$ cat src/rtl/ft600_rx_packer.sv
// FT600 receive packer: packs byte-enabled 16-bit words into 16-byte blocks with keep mask.
// Optional block statistics outputs are enabled by defining FT600_PACK_STATS_EN.
module ft600_rx_packer #(
    parameter int unsigned TIMEOUT_CYCLES = 1024
) (
    input  logic         ftdi_clk,
    input  logic         rst,
    input  logic         in_valid,
    input  logic [15:0]  in_data,
    input  logic [1:0]   in_be,
    output logic         in_ready,
    input  logic         flush,
    output logic         out_valid,
    output logic [127:0] out_data,
    output logic [15:0]  out_keep,
    input  logic         out_ready
`ifdef FT600_PACK_STATS_EN
    ,
    output logic [31:0]  stat_blocks,
    output logic [15:0]  stat_partials
`endif
);

    localparam bit          TIMEOUT_EN = (TIMEOUT_CYCLES != 0);
    localparam logic [15:0] IDLE_CAP   = TIMEOUT_EN ? 16'(TIMEOUT_CYCLES) : 16'd0;

    logic [127:0] acc_q, acc_d;
    logic [3:0]   cnt_q, cnt_d;
    logic [15:0]  idle_q, idle_d;
    logic         pend_q, pend_d;
    logic [127:0] out_data_q, out_data_d;
    logic [15:0]  out_keep_q, out_keep_d;
    logic         out_valid_q, out_valid_d;

    logic         out_free;
    logic         in_ready_c;
    logic         accept;
    logic [1:0]   n;
    logic [7:0]   b_first, b_second;
    logic [7:0]   pos0, pos1;
    logic [135:0] acc_ext;
    logic [4:0]   total;
    logic         timeout_hit;
    logic         req;
    logic [15:0]  keep_part;
    logic         emitted;

    always_comb begin
        out_free   = !out_valid_q || out_ready;
        in_ready_c = (cnt_q <= 4'd13) || out_free;
        accept     = in_valid && in_ready_c;

        b_first  = '0;
        b_second = '0;
        n        = 2'd0;
        if (accept) begin
            case (in_be)
                2'b01: begin
                    b_first = in_data[7:0];
                    n       = 2'd1;
                end
                2'b10: begin
                    b_first = in_data[15:8];
                    n       = 2'd1;
                end
                2'b11: begin
                    b_first  = in_data[7:0];
                    b_second = in_data[15:8];
                    n        = 2'd2;
                end
                default: n = 2'd0;
            endcase
        end

        // Bytes above cnt are always zero, so appending is a pure overwrite
        // and a partial block needs no extra masking of its unused bytes.
        pos0    = {1'b0, cnt_q, 3'b000};
        pos1    = pos0 + 8'd8;
        acc_ext = {8'h00, acc_q};
        if (n != 2'd0) acc_ext[pos0 +: 8] = b_first;
        if (n == 2'd2) acc_ext[pos1 +: 8] = b_second;
        total = {1'b0, cnt_q} + {3'b000, n};

        timeout_hit = TIMEOUT_EN && (idle_q == IDLE_CAP);
        req         = pend_q || flush || timeout_hit;
        keep_part   = 16'hFFFF >> (5'd16 - total);

        acc_d       = acc_ext[127:0];
        cnt_d       = total[3:0];
        pend_d      = req && (total != 5'd0);
        out_data_d  = out_data_q;
        out_keep_d  = out_keep_q;
        out_valid_d = out_valid_q && !out_ready;
        emitted     = 1'b0;

        if (total >= 5'd16) begin
            // Full block; a byte landing at position 16 spills into the fresh accumulator.
            out_data_d  = acc_ext[127:0];
            out_keep_d  = 16'hFFFF;
            out_valid_d = 1'b1;
            acc_d       = {120'd0, acc_ext[135:128]};
            cnt_d       = total[3:0];
            pend_d      = req && (total[3:0] != 4'd0);
            emitted     = 1'b1;
        end else if (req && (total != 5'd0) && out_free) begin
            out_data_d  = acc_ext[127:0];
            out_keep_d  = keep_part;
            out_valid_d = 1'b1;
            acc_d       = '0;
            cnt_d       = 4'd0;
            pend_d      = 1'b0;
            emitted     = 1'b1;
        end

        if (accept || emitted || (cnt_q == 4'd0)) begin
            idle_d = '0;
        end else if (idle_q != IDLE_CAP) begin
            idle_d = idle_q + 16'd1;
        end else begin
            idle_d = idle_q;
        end
    end

    always_ff @(posedge ftdi_clk) begin
        if (rst) begin
            acc_q       <= '0;
            cnt_q       <= '0;
            idle_q      <= '0;
            pend_q      <= 1'b0;
            out_data_q  <= '0;
            out_keep_q  <= '0;
            out_valid_q <= 1'b0;
        end else begin
            acc_q       <= acc_d;
            cnt_q       <= cnt_d;
            idle_q      <= idle_d;
            pend_q      <= pend_d;
            out_data_q  <= out_data_d;
            out_keep_q  <= out_keep_d;
            out_valid_q <= out_valid_d;
        end
    end

    assign in_ready  = in_ready_c;
    assign out_valid = out_valid_q;
    assign out_data  = out_data_q;
    assign out_keep  = out_keep_q;

`ifdef FT600_PACK_STATS_EN
    logic [31:0] stat_blocks_q, stat_blocks_d;
    logic [15:0] stat_partials_q, stat_partials_d;

    always_comb begin
        stat_blocks_d   = stat_blocks_q;
        stat_partials_d = stat_partials_q;
        if (out_valid_q && out_ready) begin
            stat_blocks_d = stat_blocks_q + 32'd1;
            if (out_keep_q != 16'hFFFF) stat_partials_d = stat_partials_q + 16'd1;
        end
    end

    always_ff @(posedge ftdi_clk) begin
        if (rst) begin
            stat_blocks_q   <= '0;
            stat_partials_q <= '0;
        end else begin
            stat_blocks_q   <= stat_blocks_d;
            stat_partials_q <= stat_partials_d;
        end
    end

    assign stat_blocks   = stat_blocks_q;
    assign stat_partials = stat_partials_q;
`endif

endmodule

$ cat config.mk
export PLATFORM = asap7
export DESIGN_NAME = ft600_rx_packer
export DESIGN_NICKNAME = d
export VERILOG_FILES = /design/src/rtl/ft600_rx_packer.sv
export SDC_FILE = /design/constraint.sdc
export NUM_CORES = 1
export LEC_CHECK = 0
export ABC_AREA = 1
export BUFFER_PORTS_ARGS = -buffer_cell BUFx4_ASAP7_75t_R
export CAP_MARGIN = 15
export CORE_ASPECT_RATIO = 1.25
export CORE_MARGIN = 2
export CORE_UTILIZATION = 50
export CORNER = TC
export CTS_CLUSTER_SIZE = 20
export DETAILED_ROUTE_END_ITERATION = 12
export PLACE_DENSITY = 0.78
export SKIP_LAST_GASP = 1
export SYNTH_ARGS = -nofsm -noshare
export SYNTH_HDL_FRONTEND = slang
export SYNTH_SLANG_ARGS = --single-unit
$ cat constraint.sdc
# times in ps, capacitances in fF
create_clock -name ftdi_clk -period 560 [get_ports ftdi_clk]
set_input_delay 112 -clock ftdi_clk [delete_from_list [all_inputs] [get_ports ftdi_clk]]
set_output_delay 112 -clock ftdi_clk [all_outputs]
set_load 10 [all_outputs]
==> results_dict.tcl, run 1 <==
set metrics [dict create \
    outcome "finished clean" \
    worst-path-buf-inv 3 \
    hold_start "out_data[127]" \
    cts_setup_buffers 0 \
    p_sw_share_pct 35.0 \
    gr-usage-all-layers_pct 9.33 \
    dieWidth_um 22.9 \
    critPathLaunchType "flop" \
    core_area_um2 443 \
    ys_top_cells_by_count "NOR2x1, DFFHQNx1, INVx1" \
    yosys.area.top_type "DFFHQNx1" \
    path_cells "NOR2x2 -> NAND2x1 -> OAI21x1 -> NOR2x2 -> INVx2 -> FAx1 -> NAND2x1 -> NOR2x1 -> AOI21x1 -> BUFx10 -> BUFx6f -> NOR2x1 -> NOR2x1" \
    holdWs_ps 52.4 \
    finalCritPeriodShare_pct 96.2 \
    nNetsFinal 1925 \
    cts_tree "done" \
    crit_type "flop to flop" \
    r2r_start "cnt_q[2]" \
    seq_power_share_pct 43.7 \
    cts_made_buffers 18 \
    ys_ff_latch 294 \
    place_area_um2 238 \
    hold_depth 1 \
    cellInternalPower_mw 1.08 \
    dieHeight_um 27.7 \
    setup_tns_ps 0 \
    ir_worst_vdd_uv 2690 \
    io_pins 169 \
    grt_pass1_vias 14100 \
    post_cts_resized 0 \
    area_delta_synth_final_pct 8.83 \
    cp_top_family "simple AND/OR/NAND/NOR gates" \
    cts-root-buf "BUFx8" \
    synthTopCellsByArea "DFFHQNx1, NOR2x1, AO21x1, AND3x1, INVx1" \
    hold_viol 0 \
    switchingPower_uw 582 \
    yosys.cell_count.top_type "NOR2x1" \
    clkPwrFrac_pct 26.0 \
    slew_headroom_pct 22.7 \
    syn-num-nets 1827 \
    crit_path_end_kind "flop" \
    skew_ps 9.17 \
    gr-total-overflow 0 \
    synthesis.area_um2 224 \
    rrSetupSlack_ps 21 \
    r2r_cells 13 \
    post-route-drc-count 0 \
    rows 87 \
    io_buffers 168 \
    avgViaCountPerCell 7.46 \
    total_power_mw 1.67 \
    cts_sinks 294 \
    synth_cells 1803 \
    yosys_warnings 1 \
    max_cap_viol_count 0 \
    grt_pass1_wl_um 7780 \
    async_flop_share_pct 0 \
    drtPass1Iterations 4 \
    n_antenna_cell 0 \
    syn_area_per_cell_um2 0.124 \
    synth_top_area_share_pct 38.2 \
    hold_buffers 0 \
    postRouteWirelength_um 5100 \
    grt_max_degree 82 \
    clkTransAtPathRegs_ps 16 \
    slowest_stage "DFFHQNx1" \
    worst_slew_pin_slew_ps 247 \
    slew_violations 0 \
    die-area_um2 635 \
    critical_path_required_ps 632 \
    layout_min_cycle_time_ps 539 \
    fin_util_pct 55.1 \
    via_count 15500 \
    synth-seq-area-share_pct 38.2 \
    yosysUniqueCellTypes 36 \
    synth_ff_type "DFFHQNx1" \
    wl_per_cell_um 2.45 \
    r2r_end "out_data[13]" \
    cpMostUsedCell "NOR2x1" \
    htree_levels 1 \
    fmax_mhz 1860 \
    holdPathEnd "out_data[127]" \
    rsz0062_at_grt "false" \
    gp_congestion 0.590 \
    comb_power_share_pct 30.3 \
    crit_path_max_incr_delay_ps 92 \
    clock_path_buffers 3 \
    arrival_ps 611 \
    hold_class "flop to flop" \
    crit_fanout 43 \
    power_density_nw_per_um2 6820 \
    clock_latency_ps 89 \
    postLayoutCellArea_um2 244 \
    initial_core_util_pct 50.7 \
    leakage_nw 234 \
    drtIter0Drc 495 \
    drive_gt1_share_pct 17.6 \
    setup_viol 0 \
    dp_hpwl_um 3650 \
    postRouteAntennaNets 0 \
]
## through the flow
stage	setup slack, ps	cells
global route	0.434	2078
CTS	38.8	2078
finish	21.4	2078
detailed placement	7.21	2055
floorplan	1.73	1803
global placement	19.7	2055
## worst max-delay path by stage
stage | end | startpoint | slack, ps | depth (start not counted)
global route | out_data[2] | cnt_q[2] | 0.4 | 13
global placement | out_data[27] | in_be[0] | 20 | 12
detailed placement | out_data[13] | in_be[0] | 7 | 12
finish | out_data[13] | cnt_q[2] | 21 | 13
floorplan | out_data[35] | out_ready | 2 | 15
CTS | idle_q[14] | cnt_q[2] | 39 | 12
## metal layers
metal	wire length (µm)	track usage, %
M2	1870	21.6
M7	0	0
M6	0	0
M4	596	2.92
M3	2490	18.9
M5	144	1.85
## placed cells by master (no fill, tap or decap), drive strengths merged
cell	instances
AND2	32
AND3	178
AND4	5
AO21	204
AO22	6
AOI21	63
AOI211	30
AOI22	28
AOI221	1
BUF	236
DFFHQN	294
FA	1
INV	228
NAND2	80
NAND3	7
NOR2	354
NOR3	4
OA21	28
OA22	2
OAI21	42
OAI22	60
OR2	1
OR3	6
OR4	1
XNOR2	5
XOR2	8
## state kept, by name, summed over array words and instances (netlist names)
name and count:
acc_q 128, cnt_q 4, idle_q 16, out_data 128, out_keep 16, out_valid 1, pend_q 1
## kinds of logic (layout without fill, tap and decap cells)
logic type      count (synthesis)  count (layout)  synth area share, %
fa+ha+maj                       1               1               0.0910
simple gates                  668             668                 27.1
compound gates                464             464                 23.3
buf+inv                       363             464                 10.4
flops                         294             294                 38.2
xor+xnor                       13              13                0.929
## cell type report
| class | count | area (µm²) |
|---|---|---|
| repair buffers | 213 | 22.0 |
| clock buffers | 23 | 6.04 |
| inverters | 228 | 10.0 |
| multi-input cells | 1146 | 115 |
| well taps | 174 | 5.07 |
| flip-flops and latches | 294 | 85.7 |
| fillers | 2264 | 199 |
## power by group through the flow
stage          Combinational [mW]  Sequential, mW  Clock, mW
6_report                    0.504           0.729      0.433
4_1_cts                     0.507           0.730      0.435
3_5_place_dp                0.506           0.749          0
3_3_place_gp                0.505           0.749          0
2_1_floorplan               0.427           0.743          0
5_1_grt                     0.524           0.730      0.453
Note: power is estimated with default switching activity, not from simulation.
==> inputs of run 2 (changes only) <==
--- a/config.mk
+++ b/config.mk
@@ -14,7 +14,7 @@
 export CORNER = TC
 export CTS_CLUSTER_SIZE = 20
 export DETAILED_ROUTE_END_ITERATION = 12
-export PLACE_DENSITY = 0.78
+export PLACE_DENSITY = 0.75
 export SKIP_LAST_GASP = 1
 export SYNTH_ARGS = -nofsm -noshare
 export SYNTH_HDL_FRONTEND = slang
==> constraint.sdc (replaced) <==
# times in ps, capacitances in fF
create_clock -name ftdi_clk -period 680 [get_ports ftdi_clk]
set_input_delay 136 -clock ftdi_clk [delete_from_list [all_inputs] [get_ports ftdi_clk]]
set_output_delay 136 -clock ftdi_clk [all_outputs]
set_load 10 [all_outputs]
==> run 2 against run 1 <==
First-iteration DRC count is 18% lower. Clock power is 17% lower. Die area stayed put. Critical path type unchanged.
==> results_dict.tcl, run 2 (synthesis gave the netlist of run 1 again) <==
set metrics [dict create \
    hold_buffers 0 \
    m4_usage_pct 3.02 \
    gr-total-overflow 0 \
    postRouteWirelength_um 5120 \
    regArea_um2 85.7 \
    holdWs_ps 53.3 \
    postLayoutCellArea_um2 242 \
    critical_path_required_ps 749 \
    slew_violations 0 \
    m3WireLength_um 2490 \
    outcome "finished clean" \
    clock_latency_ps 88 \
    crit_fanout 80 \
    io_buffers 168 \
    core_area_um2 443 \
    drtPass1Iterations 5 \
    via_count 15300 \
    dieWidth_um 22.9 \
    skew_ps 9.66 \
    grt_max_degree 86 \
    cts-root-buf "BUFx8" \
    worst_slew_pin_slew_ps 227 \
    setup_tns_ps 0 \
    post_cts_resized 0 \
    htree_levels 1 \
    cts_tree "done" \
    ir_worst_vdd_uv 2220 \
    nFillCells 2338 \
    fin_util_pct 54.6 \
    cts_sinks 294 \
    rsz0062_at_grt "false" \
    finalCritPeriodShare_pct 87.7 \
    crit_type "flop to flop" \
    setup_viol 0 \
    post-route-drc-count 0 \
    clkTransAtPathRegs_ps 17 \
    place_area_um2 236 \
    nNetsFinal 1899 \
    die-area_um2 635 \
    grt_pass1_wl_um 7830 \
    grt_util_m2_pct 22.0 \
    multi_input_area_um2 115 \
    slew_headroom_pct 29.0 \
    use_m3_pct 18.9 \
    cts_made_buffers 18 \
    rows 87 \
    final_common_cell "NOR2x1" \
    drive_gt1_share_pct 16.5 \
    io_pins 169 \
    drtIter0Drc 405 \
    dp_hpwl_um 3620 \
    area_delta_synth_final_pct 7.71 \
    crit_path_end_kind "flop" \
    grt_pass1_vias 14100 \
    postRouteAntennaNets 0 \
    dieHeight_um 27.7 \
    critPathLaunchType "flop" \
    hold_viol 0 \
    gr-usage-all-layers_pct 9.39 \
    layout_min_cycle_time_ps 597 \
    wl_per_cell_um 2.49 \
    hold_class "flop to flop" \
    m2_length_um 1930 \
    arrival_ps 666 \
    wl_m4_um 576 \
    clock_path_buffers 3 \
    grt-busiest-layer "M2" \
    avgViaCountPerCell 7.45 \
    final_cell_mix "NOR2x1, DFFHQNx1, INVx1" \
    max_cap_viol_count 0 \
    cts_setup_buffers 0 \
    leakage_nw 229 \
    power_density_nw_per_um2 5670 \
    initial_core_util_pct 50.7 \
    gp_congestion 0.577 \
    n_antenna_cell 0 \
    fmax_mhz 1680 \
]
## run 2: report_power, final
part	total, mW	internal (mW)	leakage, nW	switching (mW)
clock	0.359	0.187	9.41	0.172
combinational	0.411	0.128	155	0.284
sequential	0.599	0.577	65.1	0.0227
total	1.37	0.891	229	0.479
## run 2: routing by layer
metal / up-vias / share of wire (%)
M1: 5985 / -
M2: 8194 / 38
M3: 973 / 49
M4: 121 / 11
M5: 2 / 2.4
M6: 0 / 0.039
M7: - / 0
## run 2: cell type report
cell class / instances / share of cell area (%)
Inverter: 228 / 4.16
Multi-Input combinational cell: 1146 / 47.7
Sequential cell: 294 / 35.5
Timing Repair Buffer: 187 / 8.05
Clock buffer: 22 / 2.50
Tap cell: 174 / 2.10
## run 2: path summary, 6_finish.rpt
kind / startpoint / endpoint / slack [ps] / cells after the start
worst max-delay path: cnt_q[2] / out_data[44] / 83 / 13
worst min-delay path: out_data[127] / out_data[127] / 53 / 1
worst max register to register: cnt_q[2] / out_data[44] / 83 / 13
worst min register to register: out_data[127] / out_data[127] / 53 / 1
## run 2: through the flow
stage | total power [mW] | setup slack, ps | cells
2_1_floorplan | 0.963 | 95.5 | 1803
3_3_place_gp | 1.03 | 38.0 | 2029
3_5_place_dp | 1.03 | 28.1 | 2029
4_1_cts | 1.38 | 100 | 2051
5_1_grt | 1.40 | 71.6 | 2051
6_report | 1.37 | 83.4 | 2051
## run 2: critical path, cell delays in order, from the launching register on
cell and delay (ps):
DFFHQNx1 97, NOR2x2 31, NAND2x1 19, OAI21x1 29, NOR2x2 19, INVx2 20, FAx1 82, AOI21x1 57
NAND2x2 18, AOI21x1 27, BUFx6f 35, BUFx10 37, NOR2x1 37, NOR2x1 16
==> inputs of run 3 (changes only) <==
--- a/config.mk
+++ b/config.mk
@@ -15,6 +15,7 @@
 export CTS_CLUSTER_SIZE = 20
 export DETAILED_ROUTE_END_ITERATION = 12
 export PLACE_DENSITY = 0.75
+export RECOVER_POWER = 50
 export SKIP_LAST_GASP = 1
 export SYNTH_ARGS = -nofsm -noshare
 export SYNTH_HDL_FRONTEND = slang
==> constraint.sdc (replaced) <==
# times in ps, capacitances in fF
create_clock -name ftdi_clk -period 560 [get_ports ftdi_clk]
set_input_delay 112 -clock ftdi_clk [delete_from_list [all_inputs] [get_ports ftdi_clk]]
set_output_delay 112 -clock ftdi_clk [all_outputs]
set_load 10 [all_outputs]
==> run 3 against run 2 <==
Power rose by 21%. Cell area fell by 0.65%. Non-clock buffer count up 27. Clock skew decreased by 0.82 ps. Largest power group unchanged. Highest routed layer is now M5. Die area unchanged. Setup slack got worse by 63 ps. Sequential share of layout area grew 0.23 points. First-iteration DRC count increased by 0.25%. Count of clock-buffer cells in the layout decreased by 1. Sequential cell count unchanged.
==> results_dict.tcl, run 3 (synthesis gave the netlist of run 1 again) <==
set metrics [dict create \
    outcome "finished clean" \
    postRouteWirelength_um 5150 \
    holdWs_ps 52.5 \
    drtPass1Iterations 4 \
    dp_hpwl_um 3720 \
    drtIter0Drc 406 \
    avgViaCountPerCell 7.47 \
    setup_tns_ps 0 \
    gr-total-overflow 0 \
    total_power_mw 1.65 \
    cts_tree "done" \
    cts_sinks 294 \
    critPathLaunchType "flop" \
    slew_headroom_pct 25.3 \
    layout_min_cycle_time_ps 540 \
    setup_viol 0 \
    crit_fanout 114 \
    hold_viol 0 \
    final_cells 2077 \
    max_cap_viol_count 0 \
    gp_congestion 0.589 \
    drive_gt1_share_pct 17.6 \
    post_cts_resized 0 \
    post-route-drc-count 0 \
    clock_latency_ps 89 \
    cts-root-buf "BUFx8" \
    dieHeight_um 27.7 \
    n_antenna_cell 0 \
    worst_slew_pin_slew_ps 239 \
    nNetsFinal 1926 \
    crit_path_end_kind "flop" \
    clkTransAtPathRegs_ps 16 \
    dieWidth_um 22.9 \
    area_delta_synth_final_pct 7.02 \
    wl_per_cell_um 2.48 \
    clock_path_buffers 3 \
    dp.cells 2056 \
    critical_path_required_ps 634 \
    io_pins 169 \
    ir_worst_vdd_uv 2600 \
    io_buffers 168 \
    final_common_cell "NOR2x1" \
    gr-usage-all-layers_pct 9.48 \
    grt_pass1_wl_um 7870 \
    slew_violations 0 \
    hold_buffers 0 \
    final_cell_mix "NOR2x1, DFFHQNx1, INVx1" \
    grt_pass1_vias 14100 \
    postRouteAntennaNets 0 \
    arrival_ps 614 \
    rows 87 \
    cts_made_buffers 18 \
    core_area_um2 443 \
    htree_levels 1 \
    finalCritPeriodShare_pct 96.4 \
    skew_ps 8.84 \
    grt_max_degree 115 \
    via_count 15500 \
    fmax_mhz 1850 \
    hold_class "flop to flop" \
    crit_type "flop to flop" \
    power_density_nw_per_um2 6890 \
    leakage_nw 224 \
    die-area_um2 635 \
    cts_setup_buffers 0 \
    rsz0062_at_grt "false" \
    initial_core_util_pct 50.7 \
]
==> run 3: changes by cell type in the layout (fill, tap and decap cells not counted), sizes merged <==
cell,change
BUF,+26
==> run 3: cell type report <==
cell class	instances	area [µm²]
Sequential cell	294	85.7
Clock buffer	21	6.17
Multi-Input combinational cell	1146	115
Timing Repair Buffer	214	17.8
Fill cell	2454	203
Tap cell	174	5.07
Inverter	228	10.0
==> run 3: worst max-delay path, cell delays in order, from the launching register on <==
cell	delay, ps
DFFHQNx1	79
NOR2x2	28
NAND2x1	20
OAI21x1	17
NOR2x2	15
INVx2	18
FAx1	73
AOI21x1	36
NAND2x2	15
AOI21x1	28
BUFx24	41
NOR2x2	45
NAND2x1	31
OAI21x1	15
==> run 3: path summary, 6_finish.rpt <==
path,slack (ps),cells past startpoint,from,endpoint
worst max-delay path,20,13,cnt_q[2],out_keep[8]
worst min-delay path,53,1,out_keep[8],out_keep[8]
worst max register to register,20,13,cnt_q[2],out_keep[8]
worst min register to register,53,1,out_keep[8],out_keep[8]
==> run 3: per-layer routing <==
| metal | global-route usage, % | wire, µm | vias up |
|---|---|---|---|
| M1 | - | - | 6038 |
| M2 | 21.8 | 1960 | 8463 |
| M3 | 19.4 | 2520 | 895 |
| M4 | 3.11 | 552 | 124 |
| M5 | 1.59 | 121 | 0 |
| M6 | 0 | 0 | 0 |
| M7 | 0 | 0 | - |
==> run 3: report_power, final <==
part	switching, mW	internal [mW]	total [mW]
logic	0.345	0.134	0.480
clock network	0.213	0.234	0.446
registers	0.0277	0.700	0.728
total	0.586	1.07	1.65
==> run 3: metrics by stage <==
stage / utilization [%] / worst slack, ps / cell area (µm²)
floorplan: - / 1.73 / 224
detailed placement: 53.9 / 18.3 / 238
finish: 54.2 / 20.3 / 240
CTS: 55.3 / 73.3 / 245
global route: 54.2 / 11.4 / 240
global placement: 53.9 / 26.9 / 238
